<file path="src/rtl/clock_time_if.sv">
// Handshake-free bundle between the time controller and its tick/button sources and display.
// The master modport drives ticks and buttons; the slave modport returns the time, mode and strobes.
interface clock_time_if;
  logic       tick_1hz;
  logic       mode_btn;
  logic       inc_btn;
  logic [5:0] sec;
  logic [5:0] min;
  logic [4:0] hour;
  logic [1:0] mode;
  logic       blink;
  logic       day_pulse;

  modport master (
    output tick_1hz, mode_btn, inc_btn,
    input  sec, min, hour, mode, blink, day_pulse
  );

  modport slave (
    input  tick_1hz, mode_btn, inc_btn,
    output sec, min, hour, mode, blink, day_pulse
  );
endinterface

</file>
<file path="src/rtl/clock_time_ctrl.sv">
// Time-of-day counters (sec/min/hour) advanced by a 1 Hz enable, with a RUN/SET_H/SET_M entry FSM.
// All outputs are registered and update on the clock edge that samples the tick or button edge.
module clock_time_ctrl #(
  parameter int SEC_MOD  = 60,
  parameter int MIN_MOD  = 60,
  parameter int HOUR_MOD = 24
) (
  input  logic         clk,
  input  logic         rst,
  clock_time_if.slave  bus
);

  typedef enum logic [1:0] {
    RUN   = 2'd0,
    SET_H = 2'd1,
    SET_M = 2'd2,
    BAD   = 2'd3
  } state_t;

  localparam logic [5:0] SEC_MAX  = 6'(SEC_MOD - 1);
  localparam logic [5:0] MIN_MAX  = 6'(MIN_MOD - 1);
  localparam logic [4:0] HOUR_MAX = 5'(HOUR_MOD - 1);

  state_t     state, state_nxt;
  logic       mode_prev, inc_prev;
  logic       mode_edge, inc_edge;
  logic [5:0] sec_q, sec_d;
  logic [5:0] min_q, min_d;
  logic [4:0] hour_q, hour_d;
  logic       blink_q, blink_d;
  logic       day_q, day_d;

  assign mode_edge = bus.mode_btn & ~mode_prev;
  assign inc_edge  = bus.inc_btn & ~inc_prev;

  always_ff @(posedge clk or negedge rst) begin
    if (!rst) begin
      state     <= RUN;
      mode_prev <= 1'b0;
      inc_prev  <= 1'b0;
      sec_q     <= '0;
      min_q     <= '0;
      hour_q    <= '0;
      blink_q   <= 1'b1;
      day_q     <= 1'b0;
    end else begin
      state     <= state_nxt;
      mode_prev <= bus.mode_btn;
      inc_prev  <= bus.inc_btn;
      sec_q     <= sec_d;
      min_q     <= min_d;
      hour_q    <= hour_d;
      blink_q   <= blink_d;
      day_q     <= day_d;
    end
  end

  always_comb begin
    state_nxt = state;
    sec_d     = sec_q;
    min_d     = min_q;
    hour_d    = hour_q;
    blink_d   = blink_q;
    day_d     = 1'b0;

    case (state)
      RUN: begin
        // A tick coinciding with a mode edge still advances time before leaving RUN.
        if (bus.tick_1hz) begin
          if (sec_q == SEC_MAX) begin
            sec_d = '0;
            if (min_q == MIN_MAX) begin
              min_d = '0;
              if (hour_q == HOUR_MAX) begin
                hour_d = '0;
                day_d  = 1'b1;
              end else begin
                hour_d = hour_q + 5'd1;
              end
            end else begin
              min_d = min_q + 6'd1;
            end
          end else begin
            sec_d = sec_q + 6'd1;
          end
        end
        if (mode_edge) state_nxt = SET_H;
      end
      SET_H: begin
        if (mode_edge)     state_nxt = SET_M;
        else if (inc_edge) hour_d = (hour_q == HOUR_MAX) ? 5'd0 : hour_q + 5'd1;
      end
      SET_M: begin
        if (mode_edge) begin
          state_nxt = RUN;
          sec_d     = '0;
        end else if (inc_edge) begin
          min_d = (min_q == MIN_MAX) ? 6'd0 : min_q + 6'd1;
        end
      end
      default: state_nxt = RUN;
    endcase

    // Field stays visible right after any mode change or increment.
    if (state_nxt != state || state_nxt == RUN || inc_edge) blink_d = 1'b1;
    else if (bus.tick_1hz)                                   blink_d = ~blink_q;
  end

  assign bus.sec       = sec_q;
  assign bus.min       = min_q;
  assign bus.hour      = hour_q;
  assign bus.mode      = state;
  assign bus.blink     = blink_q;
  assign bus.day_pulse = day_q;

endmodule

</file>
<file path="src/flat_wrapper.sv">
// flat-port wrapper written by rule: the top's interface ports become plain ports
module clock_time_ctrl_flat 
#(
  parameter int SEC_MOD  = 60,
  parameter int MIN_MOD  = 60,
  parameter int HOUR_MOD = 24
)
  (clk, rst, bus_tick_1hz, bus_mode_btn, bus_inc_btn, bus_sec, bus_min, bus_hour, bus_mode, bus_blink, bus_day_pulse);
  clock_time_if bus_i ();
  input  logic clk;
  input  logic rst;
  input wire logic [$bits(bus_i.tick_1hz)-1:0] bus_tick_1hz;
  input wire logic [$bits(bus_i.mode_btn)-1:0] bus_mode_btn;
  input wire logic [$bits(bus_i.inc_btn)-1:0] bus_inc_btn;
  output wire logic [$bits(bus_i.sec)-1:0] bus_sec;
  output wire logic [$bits(bus_i.min)-1:0] bus_min;
  output wire logic [$bits(bus_i.hour)-1:0] bus_hour;
  output wire logic [$bits(bus_i.mode)-1:0] bus_mode;
  output wire logic [$bits(bus_i.blink)-1:0] bus_blink;
  output wire logic [$bits(bus_i.day_pulse)-1:0] bus_day_pulse;
  assign bus_i.tick_1hz = bus_tick_1hz;
  assign bus_i.mode_btn = bus_mode_btn;
  assign bus_i.inc_btn = bus_inc_btn;
  assign bus_sec = bus_i.sec;
  assign bus_min = bus_i.min;
  assign bus_hour = bus_i.hour;
  assign bus_mode = bus_i.mode;
  assign bus_blink = bus_i.blink;
  assign bus_day_pulse = bus_i.day_pulse;
  clock_time_ctrl #(.SEC_MOD(SEC_MOD), .MIN_MOD(MIN_MOD), .HOUR_MOD(HOUR_MOD)) u_core (.clk(clk), .rst(rst), .bus(bus_i));
endmodule
</file>
<file path="config.mk">
export PLATFORM = ihp-sg13g2
export DESIGN_NAME = clock_time_ctrl_flat
export DESIGN_NICKNAME = d
export VERILOG_FILES = /design/src/rtl/clock_time_if.sv /design/src/rtl/clock_time_ctrl.sv /design/src/flat_wrapper.sv
export SDC_FILE = /design/constraint.sdc
export NUM_CORES = 1
export LEC_CHECK = 0
export ABC_AREA = 1
export BUFFER_PORTS_ARGS = -buffer_cell sg13g2_buf_4
export CORE_UTILIZATION = 48
export CTS_BUF_LIST = sg13g2_buf_16
export CTS_CLUSTER_SIZE = 4
export DETAILED_ROUTE_END_ITERATION = 10
export PLACE_DENSITY_LB_ADDON = 0.1
export SLEW_MARGIN = 20
export SYNTH_ARGS = -nofsm -noshare
export SYNTH_HDL_FRONTEND = slang
export SYNTH_SLANG_ARGS = --single-unit
</file>
<file path="constraint.sdc">
create_clock -name clk -period 0.9 [get_ports clk]
set_input_delay 0.135 -clock clk [delete_from_list [all_inputs] [get_ports clk]]
set_output_delay 0.135 -clock clk [all_outputs]
set_load 0.03 [all_outputs]
</file>
==> results of run 1 <==
-- synth_stat cells, drive strengths merged --
| cell type | instances | share of area [%] |
|---|---|---|
| a21o | 1 | 0.57 |
| nor2 | 20 | 6.9 |
| nor3 | 6 | 3.1 |
| nor2b | 6 | 2.8 |
| a21oi | 6 | 2.5 |
| xnor2 | 5 | 3.3 |
| inv | 17 | 4.3 |
| nand2 | 47 | 17 |
| xor2 | 3 | 2.0 |
| o21ai | 4 | 1.6 |
| dfrbpq | 23 | 51 |
| nand3 | 12 | 4.9 |
-- report_power, final --
group          internal, W  switching (W)
combinational     0.000791        0.00101
sequential         0.00187       0.000162
clock             0.000818       0.000311
-- sequential cells by signal, summed over array words and instances (netlist names) --
name	count
u_core.bus.blink	1
u_core.bus.day_pulse	1
u_core.bus.hour	5
u_core.bus.min	6
u_core.bus.mode	2
u_core.bus.sec	6
u_core.inc_prev	1
u_core.mode_prev	1
-- layer usage --
layer   vias to the layer above  GRT usage (%)  wire length [um]  part of all wire (%)
Metal3                       40          9.447              1854                    41
Metal2                      509          16.42              2457                    54
Metal4                        0              0               199                   4.4
Metal1                      628              -                 -                     -
Metal5                        -              0                 0                     0
-- critical path: stages, from the launching register on --
cell             delay (ns)
sg13g2_dfrbpq_2        0.21
sg13g2_inv_2           0.04
sg13g2_nand2_2         0.08
sg13g2_nor2_2          0.11
sg13g2_nand2_2         0.06
sg13g2_nand2_2         0.04
sg13g2_nand2_2         0.12
sg13g2_xnor2_1         0.12
-- through the flow --
stage | TNS (ns) | util (%)
3_5_place_dp | -0.1012 | 63.95
6_report | -0.01198 | 74.66
4_1_cts | -0.0004592 | 70.29
3_3_place_gp | 0 | 63.95
5_1_grt | -0.8648 | 74.66
2_1_floorplan | -0.001315 | -
-- placed cells by master, fill, tap and decap left out --
cell	n
sg13g2_a21o_1	1
sg13g2_a21oi_1	4
sg13g2_a21oi_2	2
sg13g2_buf_1	33
sg13g2_buf_16	5
sg13g2_buf_2	3
sg13g2_buf_4	26
sg13g2_dfrbpq_1	13
sg13g2_dfrbpq_2	10
sg13g2_inv_1	17
sg13g2_inv_2	3
sg13g2_nand2_1	21
sg13g2_nand2_2	26
sg13g2_nand3_1	12
sg13g2_nor2_1	12
sg13g2_nor2_2	8
sg13g2_nor2b_1	2
sg13g2_nor2b_2	4
sg13g2_nor3_1	3
sg13g2_nor3_2	3
sg13g2_o21ai_1	4
sg13g2_xnor2_1	5
sg13g2_xor2_1	3
-- final timing paths --
check	endpoint	slack, ns
worst max-delay path	u_core.bus.min[0]	-0.009
worst min-delay path	u_core.inc_prev	0.09
worst max register to register	u_core.bus.min[0]	-0.009
worst min register to register	u_core.bus.blink	0.32
max in group asynchronous	u_core.bus.sec[0]	0.46
min in group asynchronous	u_core.bus.hour[3]	0.21
-- layout make-up --
class / count / share of cell area (%)
Multi-Input combinational cell: 110 / 33.93
Sequential cell: 23 / 35.51
Inverter: 17 / 3.039
Clock inverter: 3 / 0.5065
Timing Repair Buffer: 62 / 19.98
Clock buffer: 5 / 7.034
-- repair_timing --
item,4_1_cts,5_1_grt
endpoints found under the setup margin,8,18
pin swaps,3,14
gates resized for setup,2,28
hold endpoints to repair,0,0
setup buffers,3,11
-- logic make-up (layout without fill, tap and decap cells) --
kind of cell           after synthesis  in the layout  share of synthesized area, %
flip-flops                          23             23                         50.90
AO/OA/AOI/OAI                       11             11                         4.672
AND/OR/NAND/NOR                     91             91                         34.92
XOR/XNOR                             8              8                         5.246
buffers and inverters               17             87                         4.262
==> results.txt, run 1 <==
The flow ran to the end, but the final reports show violations. The checks that failed: negative setup slack. The startpoint of the worst-slack reg-to-reg timing path is u_core.bus.mode[0]. The proportion of layout cells with a drive suffix above 1 is 40.91%. Summed over all layers, the global routing overflow is 0. The max-fanout violation count came out at 0. The static leakage came out at 92.02 nW. The number of maximum-capacitance constraint violations came out at 0. The highest ir drop seen on vdd came out at 12.30 mV. The type of the most critical hold path is in -> reg. The worst setup path is of the reg -> reg kind. Setup violations remaining at the end of the flow were counted as 2. The first-pass GRT wire length came out at 7207 um. Setup repair after global routing could not meet its margin everywhere.

The sequential element share of the synthesized area came out at 50.90%. In the final design database the tool counted 224 nets. The number of buffers added by the clock tree synthesis step is 5. The worst path uses 101.0% of the clock period.

The die extent in x came out at 102.9 um. The transition at the pin with the smallest max-transition slack came out at 0.2695 ns. For this design the ratio of total power to cell area is 1540 nW/um2. CTS placed an instance of sg13g2_buf_16 at the clock tree root.

The count of cells along the worst register-to-register path came out at 7. The number of buffers added on ports is 25. The vertical extent of the die is 102.9 um. The clock insertion delay at the later pin of the skew report came out at 0.13 ns. The worst setup path startpoint is u_core.bus.mode[0]. The core footprint is 4318 um2.

The synthesized instance count came out at 150. The sequential cell area in the final layout is 1145 um2. The clock arrives with 0.0009800 ns of skew.

The maximum fanout along the worst path came out at 6. Hold repair after CTS inserted 0 buffers. After synthesis, the mean cell area works out to 14.76 um2.

The clock slew at the register clock pins of the worst setup and hold paths came out at 0.02 ns. The count of placed standard cells in the final layout, fillers left out came out at 220. The final-layout worst hold slack is 0.09305 ns. Dividing the detail-routed wire length by the instance count gives 20.50 um. The final number of hold-violating endpoints was 0.

The placement row count is 17. The number of slew-limit violations in the final report was 0. The peak clock frequency supported by timing is 1100 MHz.

The count of nets left with antenna violations after detail routing is 0. The count of distinct cell types in the synthesized netlist came out at 17. The sort of element at the end of the critical path is a flip-flop. The total standard cell area after synthesis came out at 2214 um2. The pre-CTS worst setup slack is -0.04079 ns. The synthesis-to-finish area growth came out at 45.66%.

The number of sinks on the clock net came out at 23. The hold path startpoint is bus_inc_btn. The aggregate global-route resource usage came out at 6.235%. The floorplan step defined a die boundary enclosing 10590 um2.

The CTS H-tree depth is 2. The starting density of the core is 51.26%. TritonCTS built the clock tree. The area after detailed placement came out at 2762 um2. The synthesized design contains 23 register bits. The routed via count divided by cell count came out at 5.350. The multi-input combinational cell area is 1094 um2. The required time of the worst setup path is 0.91 ns.

The starting DRC count in detailed routing is 52. The headroom to the max-slew limit is 89.25%. The number of fillers in the final layout is 207. STA puts the critical path data arrival time at 0.92 ns. After detailed routing, the number of remaining DRC violations is 0. The placed cell count came out at 198. Counting instances, the worst hold path has a depth of 1. During I/O placement, the number of pins put on the boundary was 26.

The number of global-route vias before repair came out at 1168. The final critical path time including I/O delays and setup is 0.9094 ns. The final route contains 1177 vias.

The total non-filler cell area in the finished layout came out at 3224 um2. The synthesized netlist net count is 155. The tap cell count came out at 0.

The number of antenna violations at the first check in global routing was 0. The clock passes through at most 2 buffers. Detailed placement ended at an HPWL of 3235 um. The iteration count of the initial detailed-routing pass is 4. Routability-driven placement finished with a final weighted congestion of 0.4737. Entering global routing, the biggest net connects 8 pins. The wire length after detailed routing is 4511 um. The worst setup path is launched from a flip-flop.

The final antenna diode count is 0. The synthesis warning total came out at 1. The total power consumption of the routed design is 0.004964 W. The setup slack of the critical path after layout is -0.009431 ns.
Power figures use the tool's default switching activity.
==> inputs of run 2 (changes only) <==
--- a/config.mk
+++ b/config.mk
@@ -11,7 +11,9 @@
 export CTS_BUF_LIST = sg13g2_buf_16
 export CTS_CLUSTER_SIZE = 4
 export DETAILED_ROUTE_END_ITERATION = 10
+export GPL_TIMING_DRIVEN = 0
 export PLACE_DENSITY_LB_ADDON = 0.1
+export SETUP_SLACK_MARGIN = 0.02
 export SLEW_MARGIN = 20
 export SYNTH_ARGS = -nofsm -noshare
 export SYNTH_HDL_FRONTEND = slang
==> run 2 against run 1 <==
- the flow still finishes with violations (negative setup slack)
- wire length fell by 0.11%
- clock power barely moved
- non-clock buffer count fell by 4
- sequential power rose by 4%
- fmax fell by 0.55%
==> results.txt, run 2 (synthesized netlist as in run 1, its figures left out) <==
The total die area is 10590 um2. Once detailed placement completed, the half-perimeter wirelength came to 3024 um. The count of unresolved DRC violations after routing came out at 0.

Summed over all layers, the routed wires come to 4506 um. The synthesis-to-finish area growth is 43.03%. The critical-path cell with the highest stage delay is sg13g2_dfrbpq_2. The number of global-route vias before repair came out at 1123. For hold timing, the worst endpoint is u_core.mode_prev. The maximum fanout along the worst path came out at 6.

The first global-routing pass estimated 6919 um of wire. In the post-route analysis, the smallest setup slack over all paths is -0.01443 ns. The setup slack of the worst register-to-register path came out at -0.01 ns. The worst setup path startpoint is u_core.bus.mode[0]. For this block, the via count after detailed routing is 1153. The top cell types in the final layout, fill and taps aside, are sg13g2_buf_1, sg13g2_buf_4, sg13g2_nand2_2, sg13g2_nand2_1, sg13g2_inv_1. The final critical path time including I/O delays and setup came out at 0.9144 ns. The final reports fail on negative setup slack. The aggregate global routing overflow is 0.

TritonCTS built the clock tree. The max-fanout violation count was 0. The number of buffers added on ports is 25. The starting DRC count in detailed routing came out at 62. The headroom to the max-slew limit is 90.08%. During I/O placement, the number of pins put on the boundary was 26. The detail route stage leaves a number of antenna-violating nets equal to 0.

The iteration count of the initial detailed-routing pass is 4. The number of buffers added by the clock tree synthesis step is 5. The number of slew-limit violations in the final report came to 0. The aggregate global-route resource usage is 5.989%. The peak clock frequency supported by timing came out at 1094 MHz. Max-cap violations in this run came to 0. The design draws 0.004851 W. The count of placed standard cells in the final layout, fillers left out came out at 215. At the worst endpoint, the required time is 0.91 ns. After layout, the worst path uses 101.6% of the clock period. The number of buffers between clock root and the deepest sink is 2. The initialized floorplan defines 17 standard-cell rows. The net count reported at finish is 220. The accumulated negative setup slack is -0.03689 ns. The final number of hold-violating endpoints is 0.

In the routed layout, each cell is associated on average with a via count of 5.363. The highest ir drop seen on vdd is 20.10 mV. The clock slew at the register clock pins of the worst setup and hold paths came out at 0.02 ns. The sort of element at the end of the critical path is a flip-flop. The areal power density over the cells came out at 1532 nW/um2. The tap cell count came out at 0. The maximum clock skew at final layout is 0.001057 ns. The path type of the worst setup path is reg -> reg. The transition at the pin with the smallest max-transition slack came out at 0.2489 ns. The number of buffers inserted for hold repair after clock tree synthesis came out at 0. Among the stages of the critical path, the cell type that occurs most often is sg13g2_nand2_2. The core footprint came out at 4318 um2.

The clock insertion delay at the later pin of the skew report came out at 0.13 ns. The final antenna diode count is 0. The root buffer cell chosen for the clock tree is sg13g2_buf_16. The worst hold path belongs to the class in -> reg. STA puts the critical path data arrival time at 0.93 ns. The number of antenna violations at the first check in global routing is 0.

The CTS H-tree depth came out at 2. The signal on the critical path passes through inv_2 > nand2_2 > nor2_2 > nand2_2 > nand2_2 > nand2_2 > xnor2_1. For this configuration, the core starts out at a cell density of 51.26%. The largest stage delay on the critical path is 0.21 ns. The vertical extent of the die came out at 102.9 um. The weighted congestion reported at the end of routability-driven placement came out at 0.4736. The largest net degree at the start of global routing came out at 9.

Once placement completed, the tool counted placed cells totaling 179. The startpoint identified for the worst hold timing path is bus_mode_btn. The total of endpoints with negative setup slack in the final report came out at 3. Setup repair after global routing could not meet its margin everywhere. Measured in cells, the most critical reg-to-reg path has a length of 7. In this run the static leakage power is 96.69 nW.

The worst setup path is launched from a flip-flop. In this run the critical register-to-register path is captured at u_core.bus.min[0]. The number of instances on the worst hold path came out at 1.

In this run the critical register-to-register path is launched from u_core.bus.mode[0]. The die extent in x is 102.9 um. Leaving out fill and tap cells, the most frequent cell in the layout is sg13g2_buf_1. Of the cells placed in the final design, the portion with a size suffix greater than 1 is 40.00%. The detailed-route wire length per cell is 20.96 um.

The number of sinks on the clock net is 23. The run finished, with violations left.
==> run 2: changes by cell type in the layout (fill, tap and decap cells not counted) <==
cell	change
sg13g2_nor2_1	+2
sg13g2_buf_1	-3
sg13g2_a21oi_2	-1
sg13g2_a21oi_1	+1
sg13g2_dfrbpq_2	+3
sg13g2_nand2_1	+2
sg13g2_inv_2	-1
sg13g2_buf_4	-1
sg13g2_dfrbpq_1	-3
sg13g2_nor2_2	-2
sg13g2_nand2_2	-2
==> run 2: routing by layer <==
layer,wire (um),vias to the layer above,global-route usage (%)
Metal2,2512,500,16.61
Metal3,1789,32,8.458
Metal4,204,0,0
Metal5,0,-,0
Metal1,-,621,-
==> run 2: power breakdown <==
group | internal [W] | switching, W
logic | 0.000732 | 0.000880
clock network | 0.000815 | 0.000307
registers | 0.00188 | 0.000236
==> run 2: layout make-up <==
cell class / instances / area [um2]
clock inverters: 2 / 10.89
multi-input cells: 110 / 1074
clock buffers: 5 / 226.8
inverters: 17 / 96.16
repair buffers: 58 / 607.8
fillers: 197 / 1152
flip-flops and latches: 23 / 1150
==> run 2: critical path, delay by kind of cell (launching register included) <==
kind | cells | cell delay (ns)
AND/OR/NAND/NOR | 5 | 0.42
flip-flops | 1 | 0.21
XOR/XNOR | 1 | 0.12
buffers and inverters | 1 | 0.04
==> run 2: timing repair <==
item	CTS	global route
setup endpoints to repair	9	17
setup buffers	14	15
resized for setup	5	18
pin swaps	5	12
==> run 2: worst max path at each step <==
stage / cells past startpoint / to / slack, ns
3_5_place_dp: 8 / u_core.bus.hour[1] / -0.06
6_report: 7 / u_core.bus.min[0] / -0.01
4_1_cts: 8 / u_core.bus.hour[1] / 0.02
3_3_place_gp: 8 / u_core.bus.hour[3] / -0.03
5_1_grt: 8 / u_core.bus.sec[4] / -0.09
2_1_floorplan: 6 / u_core.bus.hour[4] / 0.02
==> run 2: stage by stage <==
step	hold slack, ns	util [%]	instance area, um2	setup slack, ns
after floorplan	0.1672	-	2237	0.02347
after global placement	0.2331	60.21	2600	-0.03438
after detailed placement	0.2330	60.88	2629	-0.05846
after CTS	0.08887	69.29	2992	0.01935
after global routing	0.08494	73.32	3166	-0.08941
final	0.09596	73.32	3166	-0.01443
